--- config.mk ---
export PLATFORM = ihp-sg13g2
export DESIGN_NAME = div_sched_mem_ctrl
export DESIGN_NICKNAME = d
export VERILOG_FILES = /design/src/rtl/div_sched_pkg.sv /design/src/rtl/div_rd_valid_pipe.sv /design/src/rtl/div_sched_mem_ctrl.sv
export SDC_FILE = /design/constraint.sdc
export NUM_CORES = 1
export LEC_CHECK = 0
export BUFFER_PORTS_ARGS = -buffer_cell sg13g2_buf_2
export CAP_MARGIN = 15
export CORE_UTILIZATION = 25
export DETAILED_ROUTE_END_ITERATION = 8
export GPL_ROUTABILITY_DRIVEN = 0
export HOLD_SLACK_MARGIN = 0.06
export SLEW_MARGIN = 20
export SYNTH_ARGS = -nofsm -noshare
export SYNTH_HDL_FRONTEND = slang
export SYNTH_SLANG_ARGS = --single-unit
--- constraint.sdc ---
create_clock -name clk -period 2.66 [get_ports clk]
set_input_delay 0 -clock clk [delete_from_list [all_inputs] [get_ports clk]]
set_output_delay 0 -clock clk [all_outputs]
set_load 0.03 [all_outputs]
--- src/rtl/div_sched_pkg.sv ---
// Shared state encodings, geometry defaults and width helper for the divider scratch scheduler.
package div_sched_pkg;

  typedef logic [2:0] state_t;

  localparam state_t S_IDLE      = 3'd0;
  localparam state_t S_RD_ISSUE  = 3'd1;
  localparam state_t S_RD_WAIT   = 3'd2;
  localparam state_t S_DIV_START = 3'd3;
  localparam state_t S_DIV_WAIT  = 3'd4;
  localparam state_t S_WR_ISSUE  = 3'd5;
  localparam state_t S_WR_GAP    = 3'd6;
  localparam state_t S_DONE      = 3'd7;

  localparam int DEF_ADDR_W      = 16;
  localparam int DEF_NUM_DIV     = 8;
  localparam int DEF_NUM_LINES   = 64;
  localparam int DEF_LPB         = 2;
  localparam int DEF_RD_BASE     = 64;
  localparam int DEF_WT_BASE     = 128;
  localparam int DEF_RD_LAT      = 2;
  localparam int DEF_WT_GAP      = 2;
  localparam int DEF_TIMEOUT_CYC = 1024;

  // ceil(log2(n)), never below 1 so single-entry fields keep a legal width
  function automatic int clog2_min1(input int n);
    int r;
    r = 0;
    while ((1 << r) < n) r = r + 1;
    if (r == 0) r = 1;
    return r;
  endfunction

endpackage

--- src/rtl/div_rd_valid_pipe.sv ---
// Delays {read strobe, line slot} by RD_LAT cycles to mark returning scratch data; latency RD_LAT.
// No backpressure: shifts every cycle, reset flushes all in-flight entries.
module div_rd_valid_pipe #(
  parameter int RD_LAT = 2,
  parameter int IDX_W  = 1
) (
  input  logic             clk,
  input  logic             reset,
  input  logic             issue_en,
  input  logic [IDX_W-1:0] issue_idx,
  output logic             data_rdy,
  output logic [IDX_W-1:0] data_idx
);

  logic [RD_LAT-1:0] vld_sr;
  logic [IDX_W-1:0]  idx_sr [RD_LAT];

  always_ff @(posedge clk) begin
    if (reset) begin
      vld_sr <= '0;
      for (int i = 0; i < RD_LAT; i++) idx_sr[i] <= '0;
    end else begin
      vld_sr[0] <= issue_en;
      idx_sr[0] <= issue_idx;
      for (int i = 1; i < RD_LAT; i++) begin
        vld_sr[i] <= vld_sr[i-1];
        idx_sr[i] <= idx_sr[i-1];
      end
    end
  end

  assign data_rdy = vld_sr[RD_LAT-1];
  assign data_idx = idx_sr[RD_LAT-1];

endmodule

--- src/rtl/div_sched_mem_ctrl.sv ---
// Batch scheduler: read LPB lines, run dividers, write LPB lines, repeat; first rd_en 1 cycle after start.
// No backpressure on memory; waits on div_done. Optional watchdog under DIV_TIMEOUT_EN.
module div_sched_mem_ctrl
  import div_sched_pkg::*;
#(
  parameter int ADDR_W          = DEF_ADDR_W,
  parameter int NUM_DIV         = DEF_NUM_DIV,
  parameter int NUM_LINES       = DEF_NUM_LINES,
  parameter int LINES_PER_BATCH = DEF_LPB,
  parameter int RD_BASE         = DEF_RD_BASE,
  parameter int WT_BASE         = DEF_WT_BASE,
  parameter int RD_LAT          = DEF_RD_LAT,
  parameter int WT_GAP          = DEF_WT_GAP,
  parameter int TIMEOUT_CYC     = DEF_TIMEOUT_CYC
) (
  input  logic                                       clk,
  input  logic                                       reset,
  input  logic                                       start,
  input  logic [NUM_DIV-1:0]                         div_done,
  output logic                                       rd_en,
  output logic [ADDR_W-1:0]                          rd_addr,
  output logic                                       rd_data_rdy,
  output logic [clog2_min1(LINES_PER_BATCH)-1:0]     rd_idx,
  output logic                                       div_start,
  output logic                                       wt_en,
  output logic [ADDR_W-1:0]                          wt_addr,
  output logic [clog2_min1(LINES_PER_BATCH)-1:0]     wt_idx,
  output logic                                       busy,
  output logic                                       done,
  output logic                                       err
);

  localparam int IDX_W     = clog2_min1(LINES_PER_BATCH);
  localparam int CNT_W     = IDX_W + 1;
  localparam int NUM_BATCH = NUM_LINES / LINES_PER_BATCH;
  localparam int BAT_W     = clog2_min1(NUM_BATCH) + 1;

  localparam logic [CNT_W-1:0]  LPB_C      = CNT_W'(LINES_PER_BATCH);
  localparam logic [CNT_W-1:0]  LAST_SLOT  = CNT_W'(LINES_PER_BATCH - 1);
  localparam logic [BAT_W-1:0]  LAST_BATCH = BAT_W'(NUM_BATCH - 1);
  localparam logic [3:0]        GAP_LAST   = 4'((WT_GAP == 0) ? 0 : WT_GAP - 1);
  localparam logic [ADDR_W-1:0] RD_BASE_A  = ADDR_W'(RD_BASE);
  localparam logic [ADDR_W-1:0] WT_BASE_A  = ADDR_W'(WT_BASE);

  state_t             state, nxt, after_wr;
  logic [CNT_W-1:0]   rd_cnt, wt_cnt;
  logic [BAT_W-1:0]   batch_cnt;
  logic [3:0]         gap_cnt;
  logic [NUM_DIV-1:0] done_seen;
  logic               all_done, last_wr, timeout;

  // Lanes finishing in the current cycle count immediately
  assign all_done = &(done_seen | div_done);
  assign wt_idx   = wt_cnt[IDX_W-1:0];

`ifdef DIV_TIMEOUT_EN
  localparam int TO_W = clog2_min1(TIMEOUT_CYC) + 1;
  logic [TO_W-1:0] to_cnt;
  logic            err_q;

  assign timeout = (to_cnt == TO_W'(TIMEOUT_CYC - 1));
  assign err     = err_q;

  always_ff @(posedge clk) begin
    if (reset) begin
      to_cnt <= '0;
      err_q  <= 1'b0;
    end else begin
      to_cnt <= (state == S_DIV_WAIT) ? to_cnt + TO_W'(1) : '0;
      if (state == S_IDLE && start)
        err_q <= 1'b0;
      else if (state == S_DIV_WAIT && !all_done && timeout)
        err_q <= 1'b1;
    end
  end
`else
  assign timeout = 1'b0;
  assign err     = 1'b0;
`endif

  always_comb begin
    // wt_cnt is bumped as each write leaves WR_ISSUE, so the gap sees the post-write count
    last_wr  = (state == S_WR_ISSUE) ? (wt_cnt == LAST_SLOT) : (wt_cnt == LPB_C);
    after_wr = S_WR_ISSUE;
    if (last_wr) after_wr = (batch_cnt == LAST_BATCH) ? S_DONE : S_RD_ISSUE;
    nxt = state;
    case (state)
      S_IDLE:      if (start) nxt = S_RD_ISSUE;
      S_RD_ISSUE:  if (rd_cnt == LAST_SLOT) nxt = S_RD_WAIT;
      S_RD_WAIT:   if (rd_data_rdy && ({1'b0, rd_idx} == LAST_SLOT)) nxt = S_DIV_START;
      S_DIV_START: nxt = S_DIV_WAIT;
      S_DIV_WAIT:  if (all_done) nxt = S_WR_ISSUE;
                   else if (timeout) nxt = S_DONE;
      S_WR_ISSUE:  nxt = (WT_GAP != 0) ? S_WR_GAP : after_wr;
      S_WR_GAP:    if (gap_cnt == GAP_LAST) nxt = after_wr;
      S_DONE:      nxt = S_IDLE;
      default:     nxt = S_IDLE;
    endcase
  end

  always_ff @(posedge clk) begin
    if (reset) begin
      state     <= S_IDLE;
      rd_en     <= 1'b0;
      div_start <= 1'b0;
      wt_en     <= 1'b0;
      busy      <= 1'b0;
      done      <= 1'b0;
      rd_addr   <= RD_BASE_A;
      wt_addr   <= WT_BASE_A;
      rd_cnt    <= '0;
      wt_cnt    <= '0;
      batch_cnt <= '0;
      gap_cnt   <= '0;
      done_seen <= '0;
    end else begin
      state     <= nxt;
      rd_en     <= (nxt == S_RD_ISSUE);
      div_start <= (nxt == S_DIV_START);
      wt_en     <= (nxt == S_WR_ISSUE);
      done      <= (nxt == S_DONE);
      busy      <= (nxt != S_IDLE);
      case (state)
        S_IDLE: if (start) begin
          rd_addr   <= RD_BASE_A;
          wt_addr   <= WT_BASE_A;
          rd_cnt    <= '0;
          wt_cnt    <= '0;
          batch_cnt <= '0;
        end
        S_RD_ISSUE: begin
          rd_addr <= rd_addr + ADDR_W'(1);
          rd_cnt  <= rd_cnt + CNT_W'(1);
        end
        S_DIV_START: begin
          done_seen <= '0;
          rd_cnt    <= '0;
          wt_cnt    <= '0;
        end
        S_DIV_WAIT: done_seen <= done_seen | div_done;
        S_WR_ISSUE: begin
          wt_addr <= wt_addr + ADDR_W'(1);
          wt_cnt  <= wt_cnt + CNT_W'(1);
          gap_cnt <= '0;
        end
        S_WR_GAP: gap_cnt <= gap_cnt + 4'd1;
        default: ;
      endcase
      if ((state == S_WR_ISSUE || state == S_WR_GAP) && nxt == S_RD_ISSUE)
        batch_cnt <= batch_cnt + BAT_W'(1);
    end
  end

  div_rd_valid_pipe #(
    .RD_LAT (RD_LAT),
    .IDX_W  (IDX_W)
  ) u_rd_pipe (
    .clk       (clk),
    .reset     (reset),
    .issue_en  (rd_en),
    .issue_idx (rd_cnt[IDX_W-1:0]),
    .data_rdy  (rd_data_rdy),
    .data_idx  (rd_idx)
  );

endmodule
==> qor.csv, run 1 <==
stage;metric;value;unit
cts;clk buf depth;2;
cts;Root Driver;buf_8;
critical_path;largest stage delay on the critical path;0.31;ns
drt;WL Metal4;392;µm
grt;initial antenna violation count;0;
layout;register area;3233;µm²
grt;largest net degree at the start of global routing;17;
pwr;Leakage Power;1119;nW
grt;vias in the first global route;3371;
cts;CTS Sinks;66;
timing;Final Cycle Share;56.89;%
drt;post-DR vias/cell;5.698;
timing;Period minus WS final;1.513;ns
logic_synthesis;Main synth FF type;dfrbpq_1;
placed_design;dpl cells;547;
floorplan;n_taps;0;
logic_synthesis;Cell variety after synth;36;
layout;fill count;1711;
timing;count of final max-slew check failures;0;
layout;Nets;586;
drt;Initial DRC Count;222;
drt;detailed-route wire length per cell;22.55;µm
placed_design;Post-DP HPWL;10020;µm
logic_synthesis;FF+latch count, synth;66;
drt;router iterations before antenna repair;4;
timing;total negative slack;0;ns
logic_synthesis;Syn Inst Count;427;
timing;unrepaired setup endpoints after global routing;false;
grt;global routing usage summed across all routing layers;4.709;%
logic_synthesis;Mean Syn Cell Area;15.56;µm²
flow_run;max_cap viols;0;
drt;vias;3345;
critical_path;Startpoint Class;flip-flop;
worst_hold_path;HP Class;input port to flip-flop;
layout;Diodes inserted;0;
timing;Slew @ Worst Pin;0.3590;ns
grt;first-pass GRT wire length;21430;µm
drt;WL Metal2;7307;µm
cts;Num CTS Buffers;17;
logic_synthesis;Netlist Area Pre-Place;6646;µm²
placed_design;Port Buffers;50;
timing;Fmax;660.8;MHz
cts;post-CTS setup buffer count;0;
floorplan;Die Height;198.0;µm
floorplan;Die ar.;39220;µm²
floorplan;core area;25830;µm²
layout;fin area;8544;µm²
placed_design;placed inst area;7571;µm²
critical_path;Crit Path Category;flip-flop to flip-flop;
grt;total congestion overflow;0;
floorplan;Rows;42;
critical_path;crit path DAT;1.67;ns
drt;Residual DRC;0;
cts;H-Tree Depth;4;
layout;multi-input logic area;3114;µm²
critical_path;r2r startpoint;wt_addr[1];
timing;Final Hold Viols;0;
drt;post-route ant nets;0;
critical_path;CP required;2.82;ns
timing;max-fanout violation count;1;
layout;Final Non-Filler Cells;587;
critical_path;largest fanout on the critical path;6;
run_status;run status;finished with violations;
layout;share of cells above drive strength 1;12.78;%
timing;Worst Clk Skew;0.009937;ns
floorplan;DIE WIDTH;198.0;µm
drt;WL final;13240;µm
critical_path;slowest CP cell;nor4_2;
floorplan;Ports;52;
run_status;failing checks;max-fanout violations;
layout;area delta synth->final;28.56;%
cts;clock-pin transition on the worst setup and hold timing paths;0.03;ns
timing;Worst slew margin;85.68;%
pwr;power per cell area;341.9;nW/µm²
critical_path;CP Cell Sequence;nand3_1 > nor4_2 > nand4_1 > or2_1 > a221oi_1;
critical_path;CP startpoint;wt_addr[1];
timing;# setup viols final;0;
cts;CTS tree;done;
cts;PostCTS Resize Cnt;0;
worst_hold_path;Worst Min Path Start;reset;
logic_synthesis;sequential fraction of the synthesis area;48.65;%
drt;Metal3 WL post-DR;5538;µm
pwr;Peak VDD IR;7300;µV
logic_synthesis;total number of yosys warnings;1;
floorplan;Starting Density;25.73;%
cts;Worst-Skew Late Latency;0.30;ns
critical_path;Critical Path End Type;flip-flop;
[registers in the layout (all words and copies together) (netlist names)]
signal            cells
state                 3
u_rd_pipe.idx_sr      2
gap_cnt               4
wt_en                 1
rd_en                 1
batch_cnt             6
done                  1
done_seen             8
rd_addr              16
wt_addr              16
div_start             1
u_rd_pipe.vld_sr      2
busy                  1
rd_cnt                2
wt_cnt                2
[placed cells by master (no fill, tap or decap), types with 3 or more instances in the layout]
master / netlist / layout
tiehi: 1 / 66
nand3_1: 18 / 18
nand4_1: 15 / 15
nor3_1: 8 / 8
and3_1: 4 / 4
dlygate4sd3_1: 0 / 9
or2_1: 7 / 7
or3_1: 3 / 3
a21oi_1: 52 / 52
and2_1: 12 / 12
dfrbpq_1: 66 / 66
nand3b_1: 9 / 9
nand2_1: 22 / 22
buf_2: 4 / 50
a21o_1: 18 / 18
buf_16: 0 / 16
nor4_1: 7 / 7
a221oi_1: 5 / 5
nand2b_1: 9 / 9
nor2_1: 43 / 43
nor2b_1: 15 / 15
buf_1: 12 / 25
a22oi_1: 14 / 14
inv_1: 19 / 33
o21ai_1: 43 / 43
[cells in the mapped netlist, types with 5 or more instances]
cell	count	share of area, %
dfrbpq_1	66	49
a21oi_1	52	7.1
nor2_1	43	4.7
o21ai_1	43	5.9
nand2_1	22	2.4
inv_1	19	1.6
a21o_1	18	3.4
nand3_1	18	2.5
nand4_1	15	2.5
nor2b_1	15	2.0
a22oi_1	14	2.3
and2_1	12	1.6
buf_1	12	1.3
nand2b_1	9	1.2
nand3b_1	9	1.7
nor3_1	8	1.1
nor4_1	7	1.1
or2_1	7	0.96
a221oi_1	5	1.1
[per-stage QoR]
stage                     power, mW  hold slack, ns  worst slack, ns  util (%)
after floorplan               1.582          0.2123            1.306         -
after global placement        1.638          0.1526            1.167     29.31
after detailed placement      1.640          0.1448            1.173     29.31
after CTS                     2.946          0.1989            1.158     33.07
after global routing          3.026          0.2198           0.9803     33.07
final                         2.922          0.2129            1.147     33.07
[final timing paths]
check	end	slack, ns	cells past startpoint
hold reg to reg	u_rd_pipe.idx_sr[0][1]	0.26	1
setup / recovery	wt_addr[14]	1.15	5
setup reg to reg	wt_addr[14]	1.15	5
hold / removal	wt_addr[14]	0.21	3
[timing repair]
action                     CTS  global route
setup endpoints to repair    0             0
hold buffers                 9             0
hold endpoints to repair    18             0
[worst max-delay path: cells and delay by family (launching register included)]
family / cells / cell delay [ns]
and+or+nand+nor: 4 / 0.99
DFF: 1 / 0.25
AOI/OAI and AO/OA: 1 / 0.13
[report_power, final]
| part | total [mW] | switching (mW) | internal, mW |
|---|---|---|---|
| clock | 1.28 | 0.369 | 0.914 |
| sequential | 1.42 | 0.0216 | 1.40 |
| combinational | 0.219 | 0.135 | 0.0834 |
| total | 2.92 | 0.525 | 2.40 |
[layout make-up]
class / count / area share (%)
flip-flops and latches: 66 / 37.84
multi-input cells: 320 / 36.44
repair buffers: 84 / 9.153
clock buffers: 17 / 8.770
tie cells: 67 / 5.691
inverters: 19 / 1.210
clock inverters: 14 / 0.8919
[metal layers]
| metal | part of all wire (%) | GRT usage (%) | up-vias |
|---|---|---|---|
| Metal5 | 0 | 0 | - |
| Metal1 | - | - | 1814 |
| Metal3 | 42 | 7.233 | 55 |
| Metal4 | 3.0 | 0 | 0 |
| Metal2 | 55 | 12.12 | 1476 |
[kinds of logic after synthesis]
| logic type | Yosys count | share of synthesized area, % |
|---|---|---|
| compound gates | 132 | 19.79 |
| mux | 3 | 0.8737 |
| flops | 66 | 48.65 |
| xor+xnor | 4 | 0.8737 |
| buf+inv | 39 | 4.286 |
| simple gates | 181 | 25.31 |
| other cells | 2 | 0.2184 |
Power figures use the tool's default switching activity.
==> run 2, diff against run 1 <==
- clock period: 2.66 -> 1.4 ns (I/O delays scaled with it)
==> run 2 against run 1 <==
The flow still finishes with violations (max-fanout violations). Flip-flop and latch count unchanged. Non-clock buffer count up 19. Clock skew down 0.0016 ns. Clock power up 91%. Core utilization up 0.61 points. Worst setup slack worse by 1.1 ns. Cell area up 1.8%. Hold slack worse by 0.051 ns. First-iteration DRC count down 32%. Critical path type unchanged. Critical endpoint is now rd_en. Highest routed layer unchanged.
==> qor.csv, run 2 (synthesis results as in run 1) <==
stage;metric;value;unit;change
run_status;run status;finished with violations;;unchanged
run_status;failing checks;max-fanout violations;;unchanged
timing;Slew @ Worst Pin;0.3187;ns;was 0.3590 ns
critical_path;crit path DAT;1.44;ns;was 1.67 ns
layout;share of cells above drive strength 1;13.70;%;was 12.78%
layout;Core Util, Final;33.68;%;was 33.07%
drt;Metal3 WL post-DR;5683;µm;was 5538 µm
grt;vias in the first global route;3461;;was 3371
cts;H-Tree Depth;4;;unchanged
critical_path;r2r startpoint;state[1];;was wt_addr[1]
critical_path;Startpoint Class;flip-flop;;unchanged
critical_path;largest fanout on the critical path;6;;unchanged
worst_hold_path;Worst Min Path Start;start;;was reset
grt;largest net degree at the start of global routing;17;;unchanged
drt;router iterations before antenna repair;4;;unchanged
floorplan;n_taps;0;;unchanged
floorplan;Starting Density;25.73;%;unchanged
timing;Worst Clk Skew;0.008362;ns;was 0.009937 ns
layout;commonest non-fill, non-tap cells in the layout;66 x dfrbpq_1, 66 x tiehi, 56 x buf_2;;was 66 x dfrbpq_1, 66 x tiehi, 52 x a21oi_1
layout;fin area;8702;µm²;was 8544 µm²
timing;Final Hold Viols;0;;unchanged
timing;Period minus WS final;1.306;ns;was 1.513 ns
pwr;Peak VDD IR;5501;µV;was 7300 µV
pwr;power per cell area;641.8;nW/µm²;was 341.9 nW/µm²
timing;count of final max-slew check failures;0;;unchanged
placed_design;Post-DP HPWL;10370;µm;was 10020 µm
timing;WHS;0.1623;ns;was 0.2129 ns
drt;WL final;13510;µm;was 13240 µm
pwr;Leakage Power;1106;nW;was 1119 nW
cts;CTS tree;done;;unchanged
floorplan;Die ar.;39220;µm²;unchanged
drt;detailed-route wire length per cell;22.29;µm;was 22.55 µm
timing;# setup viols final;0;;unchanged
placed_design;Port Buffers;50;;unchanged
layout;area delta synth->final;30.93;%;was 28.56%
layout;Final Non-Filler Cells;606;;was 587
cts;Worst-Skew Late Latency;0.30;ns;about the same
placed_design;placed inst area;7715;µm²;was 7571 µm²
placed_design;dpl ws;0.1143;ns;was 1.173 ns
critical_path;CP required;1.54;ns;was 2.82 ns
layout;fill count;1731;;was 1711
floorplan;DIE WIDTH;198.0;µm;unchanged
layout;registers with the most flip-flops;rd_addr x16, wt_addr x16, done_seen x8;;unchanged
critical_path;Worst Path Buf+Inv;0;;unchanged
drt;WL Metal2;7630;µm;was 7307 µm
cts;clock-pin transition on the worst setup and hold timing paths;0.03;ns;about the same
critical_path;Crit Path Category;flip-flop to flip-flop;;unchanged
grt;initial antenna violation count;0;;unchanged
drt;uppermost layer routed;Metal4;;unchanged
timing;Final Cycle Share;93.26;%;was 56.89%
grt;total congestion overflow;0;;unchanged
flow_run;max_cap viols;0;;unchanged
layout;Diodes inserted;0;;unchanged
cts;Root Driver;buf_8;;unchanged
critical_path;delay-heaviest family, CP;simple AND/OR/NAND/NOR gates;;unchanged
critical_path;Worst path most repeated cell;a221oi_1;;
cts;CTS Sinks;66;;unchanged
drt;Initial DRC Count;152;;was 222
timing;setup ws final;0.09433;ns;was 1.147 ns
critical_path;CP startpoint;state[1];;was wt_addr[1]
critical_path;slowest CP cell;nor2b_1;;was nor4_2
pwr;PnR Total Power;5.585;mW;was 2.922 mW
placed_design;dpl cells;565;;was 547
critical_path;largest stage delay on the critical path;0.23;ns;was 0.31 ns
worst_hold_path;HP Class;input port to flip-flop;;unchanged
critical_path;Critical Path End Type;flip-flop;;unchanged
drt;Residual DRC;0;;unchanged
layout;Nets;605;;was 586
floorplan;Die Height;198.0;µm;unchanged
timing;max-fanout violation count;1;;unchanged
cts;Num CTS Buffers;17;;unchanged
grt;first-pass GRT wire length;21610;µm;was 21430 µm
floorplan;core area;25830;µm²;unchanged
critical_path;CP Cell Sequence;nor2b_1 > nand2_1 > a221oi_1 > a221oi_1 > nor4_1;;was nand3_1 > nor4_2 > nand4_1 > or2_1 > a221oi_1
floorplan;Ports;52;;unchanged
cts;clk buf depth;2;;unchanged
drt;vias;3416;;was 3345
drt;post-route ant nets;0;;unchanged
floorplan;Rows;42;;unchanged
timing;Fmax;765.9;MHz;was 660.8 MHz
grt;global routing usage summed across all routing layers;4.806;%;was 4.709%
timing;total negative slack;0;ns;unchanged
timing;unrepaired setup endpoints after global routing;false;;unchanged
drt;WL Metal4;191;µm;was 392 µm
timing;Worst slew margin;87.29;%;was 85.68%
drt;post-DR vias/cell;5.637;;was 5.698
[run 2: cell types whose count changed in the layout (fill, tap and decap cells not counted), sizes merged]
cell,before,now
buf,92,111
[run 2: power by group]
part / internal [mW] / switching (mW)
sequential: 2.66 / 0.0356
combinational: 0.172 / 0.268
clock: 1.74 / 0.715
total: 4.57 / 1.02
[run 2: metal layers]
metal   track usage, %  vias up
Metal3           7.497       43
Metal1               -     1857
Metal2           12.22     1516
Metal5               0        -
Metal4               0        0
[run 2: worst min-delay path, delay by kind of cell]
family,cells,cell delay (ns)
AOI/OAI and AO/OA,2,0.13
buffers and inverters,1,0.07
and+or+nand+nor,3,0.22
[run 2: worst paths after layout]
check	depth (start not counted)	to	slack (ns)
worst min-delay path	6	rd_addr[11]	0.16
worst min register to register	1	u_rd_pipe.vld_sr[1]	0.26
worst max-delay path	5	rd_en	0.09
worst max register to register	5	rd_en	0.09
[run 2: timing repair]
action / 4_1_cts / 5_1_grt
hold buffers: 9 / 0
setup buffers: 0 / 1
endpoints found under the setup margin: 0 / 4
endpoints found under the hold margin: 9 / 0
resized for setup: 0 / 3
[run 2: cell type report]
cell class	instances	area (µm²)	share of cell area, %
sequential	66	3233	37.16
timing repair buffer	103	938.0	10.78
inverter	19	105.2	1.209
tie	67	486.3	5.588
multi-input combinational	320	3114	35.78
clock inverter	14	76.20	0.8757
clock buffer	17	749.3	8.611
==> run 3, diff against run 2 <==
- SYNTH_HIERARCHICAL: default -> 1
==> run 3 against run 2 <==
Via count is 2.1% lower. Worst setup slack better by 0.015 ns. Total power is 3.1% lower. The run still ends with max-fanout violations unresolved. Register-to-register slack hardly changed. Synthesized cell count is 0.70% lower. Sequential power is 3% lower.
==> qor.csv, run 3 <==
stage;metric;value;unit;change
logic_synthesis;Cell variety after synth;40;;was 36
critical_path;CP required;1.56;ns;was 1.54 ns
floorplan;Die Height;197.3;µm;was 198.0 µm
cts;H-Tree Depth;4;;unchanged
layout;Nets;595;;was 605
grt;total congestion overflow;0;;unchanged
grt;vias in the first global route;3391;;was 3461
timing;Final Cycle Share;92.19;%;was 93.26%
layout;area delta synth->final;30.27;%;was 30.93%
layout;share of cells above drive strength 1;13.09;%;was 13.70%
drt;vias;3345;;was 3416
run_status;run status;finished with violations;;unchanged
timing;count of final max-slew check failures;0;;unchanged
cts;Num CTS Buffers;17;;unchanged
critical_path;Crit Path Category;flip-flop to flip-flop;;unchanged
floorplan;Rows;42;;unchanged
pwr;sw frac;17.46;%;was 18.23%
placed_design;placed inst area;7599;µm²;was 7715 µm²
layout;Final Non-Filler Cells;596;;was 606
layout;registers with the most flip-flops;rd_addr x16, wt_addr x16, done_seen x8;;unchanged
logic_synthesis;Mean Syn Cell Area;15.54;µm²;was 15.56 µm²
layout;commonest non-fill, non-tap cells in the layout;66 x dfrbpq_1, 66 x tiehi, 50 x nor2_1, 50 x buf_2, 43 x a21oi_1;;was 66 x dfrbpq_1, 66 x tiehi, 56 x buf_2
pwr;Power Internal;4.467;mW;was 4.565 mW
timing;max-fanout violation count;1;;unchanged
drt;Metal3 WL post-DR;6182;µm;was 5683 µm
logic_synthesis;Syn Inst Count;424;;was 427
layout;Diodes inserted;0;;unchanged
pwr;clock share of power;45.1;%;was 44.0%
logic_synthesis;synth top area cells;dfrbpq_1 49%, a21oi_1 5.9%, nor2_1 5.5%;;was dfrbpq_1 49%, a21oi_1 7.1%, o21ai_1 5.9%
drt;post-route ant nets;0;;unchanged
logic_synthesis;synth cell count leaders;66 x dfrbpq_1, 50 x nor2_1, 43 x a21oi_1;;was 66 x dfrbpq_1, 52 x a21oi_1, 43 x nor2_1, 43 x o21ai_1, 22 x nand2_1
critical_path;Startpoint Class;flip-flop;;unchanged
timing;unrepaired setup endpoints after global routing;false;;unchanged
placed_design;dpl cells;556;;was 565
drt;WL Metal2;6502;µm;was 7630 µm
layout;fill count;1712;;was 1731
logic_synthesis;total number of yosys warnings;4;;was 1
logic_synthesis;Netlist Area Pre-Place;6588;µm²;was 6646 µm²
logic_synthesis;most numerous cell in the Yosys netlist;dfrbpq_1;;unchanged
cts;clk buf depth;2;;unchanged
pwr;Comb pwr share;6.5;%;was 7.9%
timing;Slew @ Worst Pin;0.3155;ns;was 0.3187 ns
placed_design;Post-DP HPWL;9784;µm;was 10370 µm
pwr;Peak VDD IR;12350;µV;was 5501 µV
logic_synthesis;area leader, netlist;dfrbpq_1;;unchanged
pwr;P_sw;0.9453;mW;was 1.018 mW
run_status;failing checks;max-fanout violations;;unchanged
pwr;power per cell area;630.8;nW/µm²;was 641.8 nW/µm²
floorplan;Ports;52;;unchanged
cts;CTS tree;done;;unchanged
floorplan;core area;25680;µm²;was 25830 µm²
grt;first-pass GRT wire length;20650;µm;was 21610 µm
pwr;Leakage Power;1104;nW;was 1106 nW
cts;Root Driver;buf_8;;unchanged
cts;post-CTS setup buffer count;0;;unchanged
pwr;Reg power frac;48.5;%;was 48.2%
drt;post-DR vias/cell;5.612;;was 5.637
timing;Worst Clk Skew;0.003713;ns;was 0.008362 ns
grt;global routing usage summed across all routing layers;4.598;%;was 4.806%
logic_synthesis;sequential fraction of the synthesis area;49.08;%;was 48.65%
worst_hold_path;HP Class;input port to flip-flop;;unchanged
drt;Residual DRC;0;;unchanged
floorplan;DIE WIDTH;197.3;µm;was 198.0 µm
cts;CTS Sinks;66;;unchanged
logic_synthesis;share of the synthesized area in the top cell type;49.08;%;was 48.65%
timing;Final Hold Viols;0;;unchanged
drt;Initial DRC Count;88;;was 152
cts;Worst-Skew Late Latency;0.29;ns;was 0.30 ns
floorplan;Starting Density;25.65;%;was 25.73%
drt;router iterations before antenna repair;4;;unchanged
critical_path;crit path DAT;1.45;ns;was 1.44 ns
grt;largest net degree at the start of global routing;17;;unchanged
timing;WHS;0.1421;ns;was 0.1623 ns
timing;total negative slack;0;ns;unchanged
flow_run;max_cap viols;0;;unchanged
logic_synthesis;Main synth FF type;dfrbpq_1;;unchanged
timing;# setup viols final;0;;unchanged
cts;clock-pin transition on the worst setup and hold timing paths;0.03;ns;about the same
timing;Worst slew margin;87.42;%;was 87.29%
layout;fin area;8582;µm²;was 8702 µm²
floorplan;n_taps;0;;unchanged
drt;detailed-route wire length per cell;21.50;µm;was 22.29 µm
critical_path;largest fanout on the critical path;7;;was 6
timing;Fmax;774.8;MHz;was 765.9 MHz
grt;initial antenna violation count;0;;unchanged
logic_synthesis;FF+latch count, synth;66;;unchanged
critical_path;Critical Path End Type;flip-flop;;unchanged
drt;WL final;12810;µm;was 13510 µm
floorplan;Die ar.;38940;µm²;was 39220 µm²
timing;Period minus WS final;1.291;ns;was 1.306 ns
drt;WL Metal4;123;µm;was 191 µm
placed_design;Port Buffers;50;;unchanged
-- run 3: cell types whose count changed in the layout (fill, tap and decap cells not counted), moves of 3 or more --
| cell | before | now |
|---|---|---|
| nor2_1 | 43 | 50 |
| nand3_1 | 18 | 26 |
| nor3_1 | 8 | 11 |
| nor2b_1 | 15 | 11 |
| o21ai_1 | 43 | 37 |
| buf_2 | 56 | 50 |
| a221oi_1 | 5 | 2 |
| mux2_1 | 1 | 5 |
| nand2_1 | 22 | 25 |
| and2_1 | 12 | 8 |
| nor4_1 | 7 | 3 |
| a21oi_1 | 52 | 43 |
| nand3b_1 | 9 | 5 |
-- run 3: per-layer routing --
metal   vias to the layer above  part of all wire [%]  track usage [%]
Metal1                     1809                     -                -
Metal5                        -                 0.031                0
Metal2                     1489                    51            10.69
Metal3                       43                    48            7.956
Metal4                        4                  0.96                0
-- run 3: cell families (layout without fill, tap and decap cells) --
kind of cell,after synthesis,after routing,share of synthesized area [%]
compound gates,115,115,17.40
xor+xnor,4,4,0.8814
buf+inv,41,149,4.682
flops,66,66,49.08
mux,5,5,1.377
other cells,3,67,0.3305
simple gates,190,190,26.25
-- run 3: through the flow --
stage / setup WS [ns] / util (%) / total power, mW
floorplan: 0.1210 / - / 2.881
global placement: 0.1519 / 29.59 / 2.973
detailed placement: 0.1217 / 29.59 / 2.973
CTS: 0.1045 / 33.38 / 5.462
global route: 0.003988 / 33.42 / 5.592
finish: 0.1093 / 33.42 / 5.413
-- run 3: worst paths after layout --
kind,startpoint,slack [ns],to,cells after the start
worst max-delay path,state[2],0.11,batch_cnt[3],5
worst min register to register,u_rd_pipe/vld_sr[0],0.26,u_rd_pipe/vld_sr[1],1
worst max register to register,state[2],0.11,batch_cnt[3],5
worst min-delay path,start,0.14,busy,5
-- run 3: layout make-up --
type | count | area [µm²] | share of cell area [%]
clock inverters | 14 | 76.20 | 0.8879
multi-input cells | 314 | 3035 | 35.37
repair buffers | 98 | 890.9 | 10.38
clock buffers | 17 | 749.3 | 8.732
flip-flops and latches | 66 | 3233 | 37.67
tie cells | 67 | 486.3 | 5.666
inverters | 20 | 110.7 | 1.290
-- run 3: timing repair --
| item | 4_1_cts | 5_1_grt |
|---|---|---|
| resized for setup | 0 | 1 |
| hold buffers | 9 | 0 |
| hold endpoints to repair | 14 | 0 |
| endpoints found under the setup margin | 0 | 1 |
-- run 3: power by group through the flow --
stage	clock, mW	combinational [mW]	sequential, mW
floorplan	0	0.231	2.65
CTS	2.49	0.345	2.62
global route	2.58	0.390	2.63
finish	2.44	0.350	2.62
detailed placement	0	0.327	2.65
global placement	0	0.328	2.64
-- run 3: critical path: stages, from the launching register on --
cell and delay (ns):
dfrbpq_1 0.25, nand3b_1 0.22, mux2_1 0.23, nand4_1 0.22, buf_1 0.14, o21ai_1 0.10
